--- config.mk ---
export PLATFORM = asap7
export DESIGN_NAME = alu_exec_stage
export DESIGN_NICKNAME = d
export VERILOG_FILES = /design/src/rtl/alu_exec_stage.sv
export SDC_FILE = /design/constraint.sdc
export NUM_CORES = 1
export LEC_CHECK = 0
export ABC_AREA = 1
export BUFFER_PORTS_ARGS = -buffer_cell BUFx2_ASAP7_75t_R
export CORE_UTILIZATION = 55
export CORNER = BC
export DETAILED_ROUTE_END_ITERATION = 7
export PLACE_DENSITY = 0.76
export SLEW_MARGIN = 20
export SYNTH_ARGS = -nofsm -noshare
export SYNTH_HDL_FRONTEND = slang
export SYNTH_SLANG_ARGS = --single-unit
export TNS_END_PERCENT = 10
--- constraint.sdc ---
# times in ps, capacitances in fF
create_clock -name clk -period 690 [get_ports clk]
set_input_delay 207 -clock clk [delete_from_list [all_inputs] [get_ports clk]]
set_output_delay 207 -clock clk [all_outputs]
set_load 5 [all_outputs]
--- src/rtl/alu_exec_stage.sv ---
// Registered ALU execute stage with a two-entry (head/skid) output buffer.
// Optional per-entry signed-overflow flag is enabled by defining ALU_OVF_EN.
module alu_exec_stage #(
    parameter int WIDTH = 32
) (
    input  logic             clk,
    input  logic             rst,
    input  logic             in_valid,
    output logic             in_ready,
    input  logic [3:0]       alu_ctrl,
    input  logic [WIDTH-1:0] op_a,
    input  logic [WIDTH-1:0] op_b,
    output logic             out_valid,
    input  logic             out_ready,
    output logic [WIDTH-1:0] result,
    output logic             zero,
    output logic             bad_op
`ifdef ALU_OVF_EN
    ,
    output logic             ovf
`endif
);

    typedef enum logic [1:0] {
        EMPTY = 2'd0,
        ONE   = 2'd1,
        FULL  = 2'd2
    } state_t;

    state_t state_reg, state_next;

    logic             acc;
    logic             pop;
    logic             load_head_new;
    logic             load_head_skid;
    logic             load_skid;

    logic [WIDTH-1:0] sum;
    logic [WIDTH-1:0] diff;
    logic             slt;
    logic [WIDTH-1:0] wr_result;
    logic             wr_zero;
    logic             wr_bad;

    logic [WIDTH-1:0] head_result_reg, skid_result_reg;
    logic             head_zero_reg, skid_zero_reg;
    logic             head_bad_reg, skid_bad_reg;

`ifdef ALU_OVF_EN
    logic             wr_ovf;
    logic             head_ovf_reg, skid_ovf_reg;
`endif

    // Handshake flags come straight from the occupancy register.
    assign in_ready  = (state_reg != FULL);
    assign out_valid = (state_reg != EMPTY);
    assign acc       = in_valid & in_ready;
    assign pop       = out_valid & out_ready;

    assign sum  = op_a + op_b;
    assign diff = op_a - op_b;
    assign slt  = ($signed(op_a) < $signed(op_b));

    always_comb begin
        wr_result = '0;
        wr_bad    = 1'b0;
`ifdef ALU_OVF_EN
        wr_ovf    = 1'b0;
`endif
        case (alu_ctrl)
            4'b0000: wr_result = op_a & op_b;
            4'b0001: wr_result = op_a | op_b;
            4'b0010: begin
                wr_result = sum;
`ifdef ALU_OVF_EN
                wr_ovf = (op_a[WIDTH-1] == op_b[WIDTH-1]) && (sum[WIDTH-1] != op_a[WIDTH-1]);
`endif
            end
            4'b0110: begin
                wr_result = diff;
`ifdef ALU_OVF_EN
                wr_ovf = (op_a[WIDTH-1] != op_b[WIDTH-1]) && (diff[WIDTH-1] != op_a[WIDTH-1]);
`endif
            end
            4'b0111: wr_result = {{(WIDTH-1){1'b0}}, slt};
            4'b1100: wr_result = ~(op_a | op_b);
            default: wr_bad = 1'b1;
        endcase
        // Zero flag covers the forced-zero result of an unsupported code too.
        wr_zero = (wr_result == '0);
    end

    always_ff @(posedge clk or posedge rst) begin
        if (rst) begin
            state_reg <= EMPTY;
        end else begin
            state_reg <= state_next;
        end
    end

    always_comb begin
        state_next     = state_reg;
        load_head_new  = 1'b0;
        load_head_skid = 1'b0;
        load_skid      = 1'b0;
        case (state_reg)
            EMPTY: begin
                if (acc) begin
                    load_head_new = 1'b1;
                    state_next    = ONE;
                end
            end
            ONE: begin
                if (acc && pop) begin
                    load_head_new = 1'b1;
                end else if (acc) begin
                    load_skid  = 1'b1;
                    state_next = FULL;
                end else if (pop) begin
                    state_next = EMPTY;
                end
            end
            FULL: begin
                if (pop) begin
                    load_head_skid = 1'b1;
                    state_next     = ONE;
                end
            end
            default: state_next = EMPTY;
        endcase
    end

    always_ff @(posedge clk or posedge rst) begin
        if (rst) begin
            head_result_reg <= '0;
            head_zero_reg   <= 1'b0;
            head_bad_reg    <= 1'b0;
            skid_result_reg <= '0;
            skid_zero_reg   <= 1'b0;
            skid_bad_reg    <= 1'b0;
`ifdef ALU_OVF_EN
            head_ovf_reg    <= 1'b0;
            skid_ovf_reg    <= 1'b0;
`endif
        end else begin
            if (load_head_new) begin
                head_result_reg <= wr_result;
                head_zero_reg   <= wr_zero;
                head_bad_reg    <= wr_bad;
`ifdef ALU_OVF_EN
                head_ovf_reg    <= wr_ovf;
`endif
            end else if (load_head_skid) begin
                head_result_reg <= skid_result_reg;
                head_zero_reg   <= skid_zero_reg;
                head_bad_reg    <= skid_bad_reg;
`ifdef ALU_OVF_EN
                head_ovf_reg    <= skid_ovf_reg;
`endif
            end
            if (load_skid) begin
                skid_result_reg <= wr_result;
                skid_zero_reg   <= wr_zero;
                skid_bad_reg    <= wr_bad;
`ifdef ALU_OVF_EN
                skid_ovf_reg    <= wr_ovf;
`endif
            end
        end
    end

    assign result = head_result_reg;
    assign zero   = head_zero_reg;
    assign bad_op = head_bad_reg;
`ifdef ALU_OVF_EN
    assign ovf    = head_ovf_reg;
`endif

endmodule

==> results of run 1 <==
-- power by group --
group	switching [mW]	internal (mW)	total [mW]
Combinational	0.305	0.186	0.491
Clock	0.0531	0.0590	0.112
Sequential	0.0321	0.199	0.231
Total	0.390	0.444	0.834
-- cell families after synthesis --
kind of cell    count (synthesis)  share of synthesized area (%)
compound gates                493                           35.1
xor+xnor                       69                           7.10
fa+ha+maj                       9                          0.896
buf+inv                       288                           9.82
flops                          70                           17.0
other cells                     1                         0.0280
simple gates                  490                           30.1
-- area by class of cell --
cell class | instances | area share (%)
Inverter | 234 | 6.27
Clock inverter | 2 | 0.0956
Multi-Input combinational cell | 1061 | 68.1
Timing Repair Buffer | 109 | 4.75
Sequential cell | 70 | 15.8
Tap cell | 124 | 2.15
Tie cell | 70 | 1.82
Clock buffer | 14 | 0.982
-- how the worst max path moves through the flow --
stage,start,endpoint,slack [ps],depth (start not counted)
6_report,op_b[19],skid_zero_reg,172,22
5_1_grt,op_b[28],skid_zero_reg,160,23
4_1_cts,op_b[19],skid_zero_reg,178,22
3_5_place_dp,op_b[19],skid_zero_reg,131,22
3_3_place_gp,op_b[19],skid_zero_reg,135,22
2_1_floorplan,op_a[22],skid_zero_reg,161,21
-- synth_stat cells, types with 2 or more instances --
master / number
AND2x2: 44
AND2x4: 6
AND3x1: 17
AO21x1: 115
AO221x1: 8
AO32x1: 10
AOI21x1: 134
AOI221x1: 5
AOI22x1: 8
BUFx2: 29
BUFx3: 13
BUFx4f: 5
BUFx6f: 6
DFFASRHQNx1: 70
FAx1: 3
INVx1: 219
INVx2: 12
INVx3: 2
MAJx2: 6
NAND2x1: 163
NAND2x2: 24
NAND3x1: 15
NOR2x1: 192
NOR2x2: 14
NOR3x1: 5
OA211x2: 2
OA21x2: 38
OA22x2: 3
OAI21x1: 161
OAI22x1: 7
OR2x2: 3
OR3x1: 4
XNOR2x2: 25
XOR2x2: 42
-- routing by layer --
layer  share of wire (%)  global-route usage, %
M2                    35                   29.4
M3                    50                   26.8
M4                    12                   2.64
M5                   2.6                   2.52
M6                     0                      0
M7                     0                      0
-- cells in the final DEF, fill, tap and decap left out, types with 7 or more instances in the layout --
master | synthesis | routed
BUFx4 | 0 | 9
OAI22x1 | 7 | 7
NAND2x1 | 163 | 163
AO32x1 | 10 | 10
INVx2 | 12 | 13
INVx1 | 219 | 218
NAND2x2 | 24 | 24
DFFASRHQNx1 | 70 | 70
NOR2x1 | 192 | 192
NAND3x1 | 15 | 15
XNOR2x2 | 25 | 25
AO21x1 | 115 | 115
TIEHIx1 | 1 | 70
AOI22x1 | 8 | 8
BUFx2 | 29 | 109
AND3x1 | 17 | 17
AO221x1 | 8 | 8
AOI21x1 | 134 | 134
XOR2x2 | 42 | 42
AND2x2 | 44 | 44
OA21x2 | 38 | 38
NOR2x2 | 14 | 14
OAI21x1 | 161 | 161
==> metrics, run 1 <==
run status complete, no violations; via count 12.3k; CP cell instances BUFx2 -> XNOR2x2 -> NAND2x2 -> INVx1 -> NAND2x1 -> NOR2x1 -> NAND2x1 -> AOI21x1 -> NOR2x1 -> INVx1 -> AO21x1 -> MAJx2 -> FAx1 -> AND2x2 -> AO21x1 -> AOI221x1 -> NAND2x1 -> NOR3x1 -> NAND3x1 -> NOR3x1 -> NAND2x1 -> AOI21x1; maximum fanout along the worst path 7; cell area after layout 168 sq um; post-cts resize count 0; CP bufs+invs 3; global placer's final weighted congestion roughly 0.63; Avg Inst Size Synth 0.110 sq um; Seq. cell area 26.5 sq um; Die Area 355 sq um; Port Buffers 107; routed len/inst 2.23 um; I/O pins 108; hold depth 1; Die Ht 18.9 um; M4 Wirelength 445 um; area taken by multi-input logic gates 114 sq um; total of max-cap violations 0; Via density 7.32; clock slew at reported path FFs 16 ps; Hold Path Class register to register; Yosys reg bits 70; final core occ 59.7%; slowest CP cell XNOR2x2; Worst Hold End result[0]; largest net degree at the start of global routing 71; GRT Total Usage between 10% and 20%; Final min period 518 ps; crit start category primary input; worst-margin pin slew 239 ps; Die X 18.9 um; core footprint 281 sq um; Num CTS Buffers 9; Crit path max-delay family simple AND/OR/NAND/NOR gates; row cnt 62; Initial Util 55.6%; Worst Path Arrival 555 ps; M3 routed WL 1890 um; final WL approximately 3800 um; clock sinks 70; DR pass1 iterations 4; Async SR Flop Fraction 100%; IR drop worst, VDD 0.00174 V; Max-Slew Margin vs Limit 25.4%; fmax 1.93 GHz; Fin. Hold Viols 0; worst r2r dst result[19]; Required @ worst endpoint a little over 700 ps; vias in the first global route 11.2k; Clk Latency, worst-skew pair roughly 46 ps; sequential cell area fraction in the yosys report 17.0%; grt ovf 0; post-DP HPWL roughly 3200 um; reg-to-reg slack, setup 339 ps; Final setup viols 0; Ys Warns 1; R2R depth 7; Layout area overhead 7.43%; Synth area leader DFFASRHQNx1; Leakage about 94 nW; Mapped Area between 150 and 200 sq um; Antenna Cells 0; Synth top area share about 17%; Post-Synthesis Cells approximately 1.4k; Pwr Total 834 uW; Layout Skew 2.25 ps; CP max stage delay 38 ps; Main synth FF type DFFASRHQNx1; worst slack, placed 131 ps; most frequent CP cell NAND2x1; pins over their slew limit 0; Synth cell types 44; Setup Crit Path Kind primary input to register; Setup WS post-layout between 150 and 200 ps; post-route ant nets 0; setup_tns 0 ps; H-tree depth 3; TritonCTS clock tree built; endpoint type of the worst setup path register; WHS 38.2 ps; wl on M2 1310 um; hold_sp result[0]; cts-stage hold buffer count 0; CTS root buffer BUFx4; Pwr Density 4970 nW/um^2; first-pass GRT wire length between 5000 and 6000 um; top area cells in the synthesized netlist DFFASRHQNx1 (17%), OAI21x1 (12%), NOR2x1 (11%); R2R Path Start state_reg[0]; fraction of layout cells with a size suffix above 1 22.3%; CTS Buffer Depth 2; Post-DP Area 166 sq um; Final nets 1630; Final Non-Filler Cells 1684; postcts setup bufs 0; Layout fillers 1620; DRC violations left 0; RSZ-0062 raised after global routing no; DR iter-0 viols 190; DP Cell Count ~1.7k; fin crit share ~75%
(Power assumes the default switching activity.)
==> run 2: changes to the inputs <==
clock period = 530 ps   (was 690 ps; I/O delays follow)
==> metrics, run 2 (synthesis gave the netlist of run 1 again) <==
post-DP HPWL 3170 um (+0.28%); Worst Path Arrival 506 ps (-50 ps); grt ovf 0 (unchanged); Hold Path Class register to register; first-pass GRT wire length 5850 um (+1.3%); global placer's final weighted congestion 0.669 (+5.6%); Final nets 1645 (+0.92%); vias in the first global route 11.4k (+1.5%); CTS root buffer BUFx4; postcts setup bufs 0 (unchanged); Num CTS Buffers 9 (unchanged); Layout area overhead 8.47%; Crit path max-delay family simple AND/OR/NAND/NOR gates; CTS Buffer Depth 2 (unchanged); endpoint type of the worst setup path register; Port Buffers 107 (unchanged); IR drop worst, VDD 0.00181 V (+3.7%); setup_tns 0 ps (unchanged); Initial Util 55.6% (unchanged); largest net degree at the start of global routing 71 (unchanged); post-cts resize count 0 (unchanged); Fin. Hold Viols 0 (unchanged); CP max stage delay 36 ps (-3 ps); H-tree depth 3 (unchanged); commonest non-fill, non-tap cell in the layout INVx1; CP bufs+invs 3 (unchanged); Die X 18.9 um (unchanged); Setup WS post-layout 63.4 ps (-109 ps); CP cell instances BUFx2 -> XOR2x2 -> NOR2x1 -> NAND2x1 -> INVx1 -> AOI21x1 -> AOI21x1 -> NOR2x1 -> INVx1 -> AO21x1 -> MAJx2 -> FAx1 -> AND2x2 -> AO21x1 -> AOI221x1 -> NAND2x1 -> NOR3x1 -> NAND3x1 -> NOR3x1 -> NAND2x1 -> AOI21x1; clock slew at reported path FFs 17 ps (about the same); cell area after layout 169 sq um (+0.97%); R2R depth 7 (unchanged); total of max-cap violations 0 (unchanged); Required @ worst endpoint 569 ps (-159 ps); clock sinks 70 (unchanged); Leakage 95.1 nW (+1.6%); worst slack, placed 17.9 ps (-113 ps); DR pass1 iterations 4 (unchanged); CP Depth 21 (-4.5%); via count 12.4k (+0.41%); Post-DP Area 167 sq um (+0.69%); routed len/inst 2.20 um (-1.1%); Final Non-Filler Cells 1699 (+0.89%); fin crit share roughly nine tenths; post-route ant nets 0 (unchanged); RSZ-0062 raised after global routing no; Layout Skew 2.83 ps (+0.584 ps); GRT Total Usage 12.8% (+0.071 points); crit start category primary input; core footprint 281 sq um (unchanged); pins over their slew limit 0 (unchanged); Final setup viols 0 (unchanged); slowest CP cell XOR2x2; Antenna Cells 0 (unchanged); Clk Latency, worst-skew pair 48 ps (+2 ps); fraction of layout cells with a size suffix above 1 23.0% (+0.74 points); Via density 7.29 (-0.47%); Setup Crit Path Kind primary input to register; Final min period 467 ps; TritonCTS clock tree built; Pwr Density 6390 nW/um^2 (+29%); worst-margin pin slew 158 ps (-80.5 ps); row cnt 62 (unchanged); WHS 37.9 ps (-0.274 ps); maximum fanout along the worst path 6 (-1); DRC violations left 0 (unchanged); DR iter-0 viols 209 (+10%); Max-Slew Margin vs Limit 50.6% (+25 points); Layout fillers 1673 (+3.3%); I/O pins 108 (unchanged); DP Cell Count 1681 (+0.78%); hold depth 1 (unchanged); most frequent cells in the layout INVx1 (218), NOR2x1 (192), NAND2x1 (163); cts-stage hold buffer count 0 (unchanged); fmax 2.14 GHz; Die Area 355 sq um (unchanged); final WL 3740 um (-0.19%); run status complete, no violations; Die Ht 18.9 um (unchanged)
run 2: path summary, 6_finish.rpt:
| check | start | endpoint | slack [ps] |
|---|---|---|---|
| min in group asynchronous | rst | state_reg[0] | 117 |
| setup reg to reg | state_reg[0] | result[15] | 244 |
| hold reg to reg | result[21] | result[21] | 38 |
| hold / removal | result[21] | result[21] | 38 |
| setup / recovery | op_b[10] | skid_zero_reg | 63 |
| max in group asynchronous | rst | skid_result_reg[19] | 332 |
run 2: per-stage QoR:
step | util (%) | total power [mW]
5_1_grt | 60.3 | 1.12
3_3_place_gp | 59.5 | 0.938
4_1_cts | 60.1 | 1.08
6_report | 60.3 | 1.08
3_5_place_dp | 59.5 | 0.945
2_1_floorplan | - | 0.838
run 2: worst reg2reg max path, stage delays in order (launching register included):
cell,delay [ps]
DFFASRHQNx1,55
NOR2x1,38
INVx1,11
AND2x2,39
NOR2x1,21
INVx1,49
OA211x2,52
AO21x1,16
run 2: final cells by class:
| cell class | count | area [sq um] | share of cell area [%] |
|---|---|---|---|
| clock buffers | 11 | 1.27 | 0.749 |
| flip-flops and latches | 70 | 26.5 | 15.7 |
| tie cells | 70 | 3.06 | 1.81 |
| multi-input cells | 1061 | 114 | 67.5 |
| well taps | 124 | 3.62 | 2.13 |
| repair buffers | 124 | 9.75 | 5.76 |
| clock inverters | 5 | 0.394 | 0.232 |
| inverters | 234 | 10.5 | 6.21 |
run 2: where the power goes:
| part | leakage, nW | total (mW) | internal, mW | switching (mW) |
|---|---|---|---|---|
| Clock | 1.27 | 0.138 | 0.0625 | 0.0757 |
| Combinational | 86.0 | 0.644 | 0.246 | 0.398 |
| Sequential | 7.84 | 0.300 | 0.258 | 0.0421 |
run 2: metal layers:
metal | up-vias | GRT usage (%) | wire [um]
M1 | 4811 | - | -
M2 | 6668 | 30.0 | 1280
M3 | 837 | 27.2 | 1910
M4 | 61 | 2.36 | 475
M5 | 2 | 2.06 | 72
M6 | 0 | 0 | 2
M7 | - | 0 | 0
==> run 3: changes to the inputs <==
ABC_AREA = default   (was 1)
CELL_PAD_IN_SITES_DETAIL_PLACEMENT = 1   (was default)
CELL_PAD_IN_SITES_GLOBAL_PLACEMENT = 2   (was default)
CORE_UTILIZATION = 39   (was 55)
PLACE_DENSITY = default   (was 0.76)
PLACE_DENSITY_LB_ADDON = 0.1   (was default)
==> metrics, run 3 <==
run status complete, no violations; largest net degree at the start of global routing 57 (-20%); most common library cells after synthesis INVx1 (128), AO21x1 (125), AND2x2 (123); Mapped Area 142 sq um (-9.1%); fmax 1.98 GHz (-7.6%); final WL 4120 um (+9.9%); post-DP HPWL 3340 um (+5.5%); row cnt 70 (+13%); Layout fillers 2543 (+52%); cts-stage hold buffer count 0 (unchanged); most frequent cells in the layout INVx1 (127), AO21x1 (125), AND2x2 (123); total of max-cap violations 0 (unchanged); sequential power share 28.3% (+0.6 points); CP bufs+invs 1 (-2); Layout area overhead 14.5%; Initial Util 39.5% (-16 points); top-count cell post-synth INVx1; slowest CP cell AND5x1; TritonCTS clock tree built; Setup Crit Path Kind primary input to register; I/O pins 108 (unchanged); via count 12.2k (-1.3%); clock slew at reported path FFs 17 ps (about the same); CTS Buffer Depth 2 (unchanged); Comb power frac 55.9% (-3.6 points); maximum fanout along the worst path 2 (-4); Psw 446 uW (-13%); CTS root buffer BUFx4; Die Ht 21.1 um (+12%); H-tree depth 3 (unchanged); IR drop worst, VDD 0.00271 V (+50%); crit start category primary input; clock share of power 15.8% (+3.0 points); cell area after layout 163 sq um (-4.1%); clock sinks 70 (unchanged); DR pass1 iterations 4 (unchanged); M4 Wirelength 294 um (-38%); Crit path max-delay family compound AO/OA/AOI/OAI gates; Num CTS Buffers 9 (unchanged); Port Buffers 107 (unchanged); Clk Latency, worst-skew pair 47 ps (about the same); grt ovf 0 (unchanged); Synth area leader DFFASRHQNx1; Post-Synthesis Cells 1207 (-15%); CP Depth 19 (-9.5%); Async SR Flop Fraction 100% (unchanged); worst r2r dst skid_result_reg[27]; R2R Path Start state_reg[0]; CP max stage delay 28 ps (-7 ps); Switching Share 38.3% (-9.3 points); reg-to-reg slack, setup 287 ps (+43 ps); core footprint 359 sq um (+28%); top area cells in the synthesized netlist DFFASRHQNx1 (19%), AO21x1 (7.7%), AND2x2 (7.6%); Die X 21.1 um (+12%); Max-Slew Margin vs Limit 39.6% (-11 points); pins over their slew limit 0 (unchanged); Avg Inst Size Synth 0.118 sq um (+6.9%); GRT Total Usage 11.1% (-1.6 points); routed len/inst 2.62 um (+19%); Hold Path Class register to register; Leakage 102 nW (+6.8%); hold depth 1 (unchanged); setup_tns 0 ps (unchanged); post-cts resize count 0 (unchanged); worst-margin pin slew 193 ps (+35.2 ps); commonest non-fill, non-tap cell in the layout INVx1; endpoint type of the worst setup path register; Ys Warns 1 (unchanged); fraction of layout cells with a size suffix above 1 45.3% (+22 points); postcts setup bufs 0 (unchanged); Main synth FF type DFFASRHQNx1; sequential cell area fraction in the yosys report 18.7% (+1.7 points); vias in the first global route 11.1k (-2.6%); Final setup viols 0 (unchanged); global placer's final weighted congestion 0.599 (-10%); DRC violations left 0 (unchanged); M3 routed WL 1950 um (+2.2%); Seq. cell area 26.5 sq um (unchanged); hold_sp skid_result_reg[5]; Int Pwr 718 uW (+27%); fin crit share 95.3% (+7.3 points); Worst Hold End skid_result_reg[5]; first-pass GRT wire length 6200 um (+6.0%); Worst Path Arrival 539 ps (+33 ps); Antenna Cells 0 (unchanged); Required @ worst endpoint 563 ps (-6 ps); Die Area 444 sq um (+25%); Yosys reg bits 70 (unchanged); most frequent CP cell AND5x1; RSZ-0062 raised after global routing no; area taken by multi-input logic gates 103 sq um (-9.9%); Synth top area share 18.7% (+1.7 points); DR iter-0 viols 273 (+31%); wl on M2 1810 um (+41%); R2R depth 4 (-3); CP cell instances BUFx2 -> XNOR2x1 -> OA211x2 -> OA31x2 -> OA21x2 -> OA211x2 -> OA211x2 -> AO21x1 -> MAJx2 -> MAJx2 -> FAx1 -> AND5x1 -> AOI211x1 -> AND5x1 -> AND5x1 -> AND3x1 -> AND5x1 -> AND4x1 -> AO22x2; Layout Skew 2.63 ps (-0.199 ps); Final nets 1498 (-8.9%); Fin. Hold Viols 0 (unchanged); final core occ 45.2% (-15 points); Synth cell types 49 (+11%); Via density 7.79 (+7.0%); Final min period 505 ps (+38.5 ps); Post-DP Area 160 sq um (-4.2%); post-route ant nets 0 (unchanged); Pwr Density 7160 nW/um^2 (+12%)
## run 3: cell count changes after synthesis, sizes merged, moves of 73 or more
cell and change:
NOR2 -174, OAI21 -146, INV -106, AOI21 -100, NAND2 -98, AND2 +73
## run 3: area by class of cell
type | instances | share of cell area, %
Tie cell | 70 | 1.88
Inverter | 128 | 3.45
Tap cell | 140 | 2.51
Timing Repair Buffer | 222 | 11.0
Sequential cell | 70 | 16.3
Clock buffer | 16 | 1.44
Multi-Input combinational cell | 922 | 63.4
## run 3: logic make-up after synthesis
family / Yosys count / share of synthesized area, %
xor gates and xnor gates: 87 / 9.90
buffers and inverters: 214 / 8.72
other: 1 / 0.0308
AOI/OAI and AO/OA: 390 / 32.2
DFF: 70 / 18.7
and+or+nand+nor: 377 / 24.0
adders and majority gates: 68 / 6.44
## run 3: layer usage
layer | share of wire (%) | GRT usage (%)
M4 | 7.1 | 1.87
M5 | 1.6 | 1.60
M7 | 0 | 0
M3 | 47 | 22.1
M2 | 44 | 28.4
M6 | 0 | 0
## run 3: power groups by stage
| stage | sequential, mW | combinational (mW) | clock [mW] |
|---|---|---|---|
| 2_1_floorplan | 0.330 | 0.527 | 0 |
| 3_3_place_gp | 0.334 | 0.648 | 0 |
| 3_5_place_dp | 0.334 | 0.651 | 0 |
| 4_1_cts | 0.329 | 0.653 | 0.186 |
| 5_1_grt | 0.333 | 0.680 | 0.193 |
| 6_report | 0.329 | 0.651 | 0.184 |
## run 3: worst max path at each step
| stage | from | endpoint | slack [ps] |
|---|---|---|---|
| after global placement | op_a[4] | skid_zero_reg | -19 |
| after detailed placement | op_a[4] | skid_zero_reg | -23 |
| after floorplan | op_a[4] | skid_zero_reg | -21 |
| after CTS | op_a[4] | skid_zero_reg | 26 |
| after global routing | op_b[3] | skid_zero_reg | 16 |
| final | op_a[4] | skid_zero_reg | 25 |
## run 3: per-stage QoR
stage	setup slack (ps)	total power [mW]	hold WS [ps]	instances
6_report	24.9	1.16	39.2	1568
3_3_place_gp	-18.7	0.982	39.0	1552
5_1_grt	15.9	1.21	40.1	1568
4_1_cts	26.3	1.17	39.5	1568
3_5_place_dp	-23.3	0.985	39.3	1552
2_1_floorplan	-20.6	0.857	37.6	1276
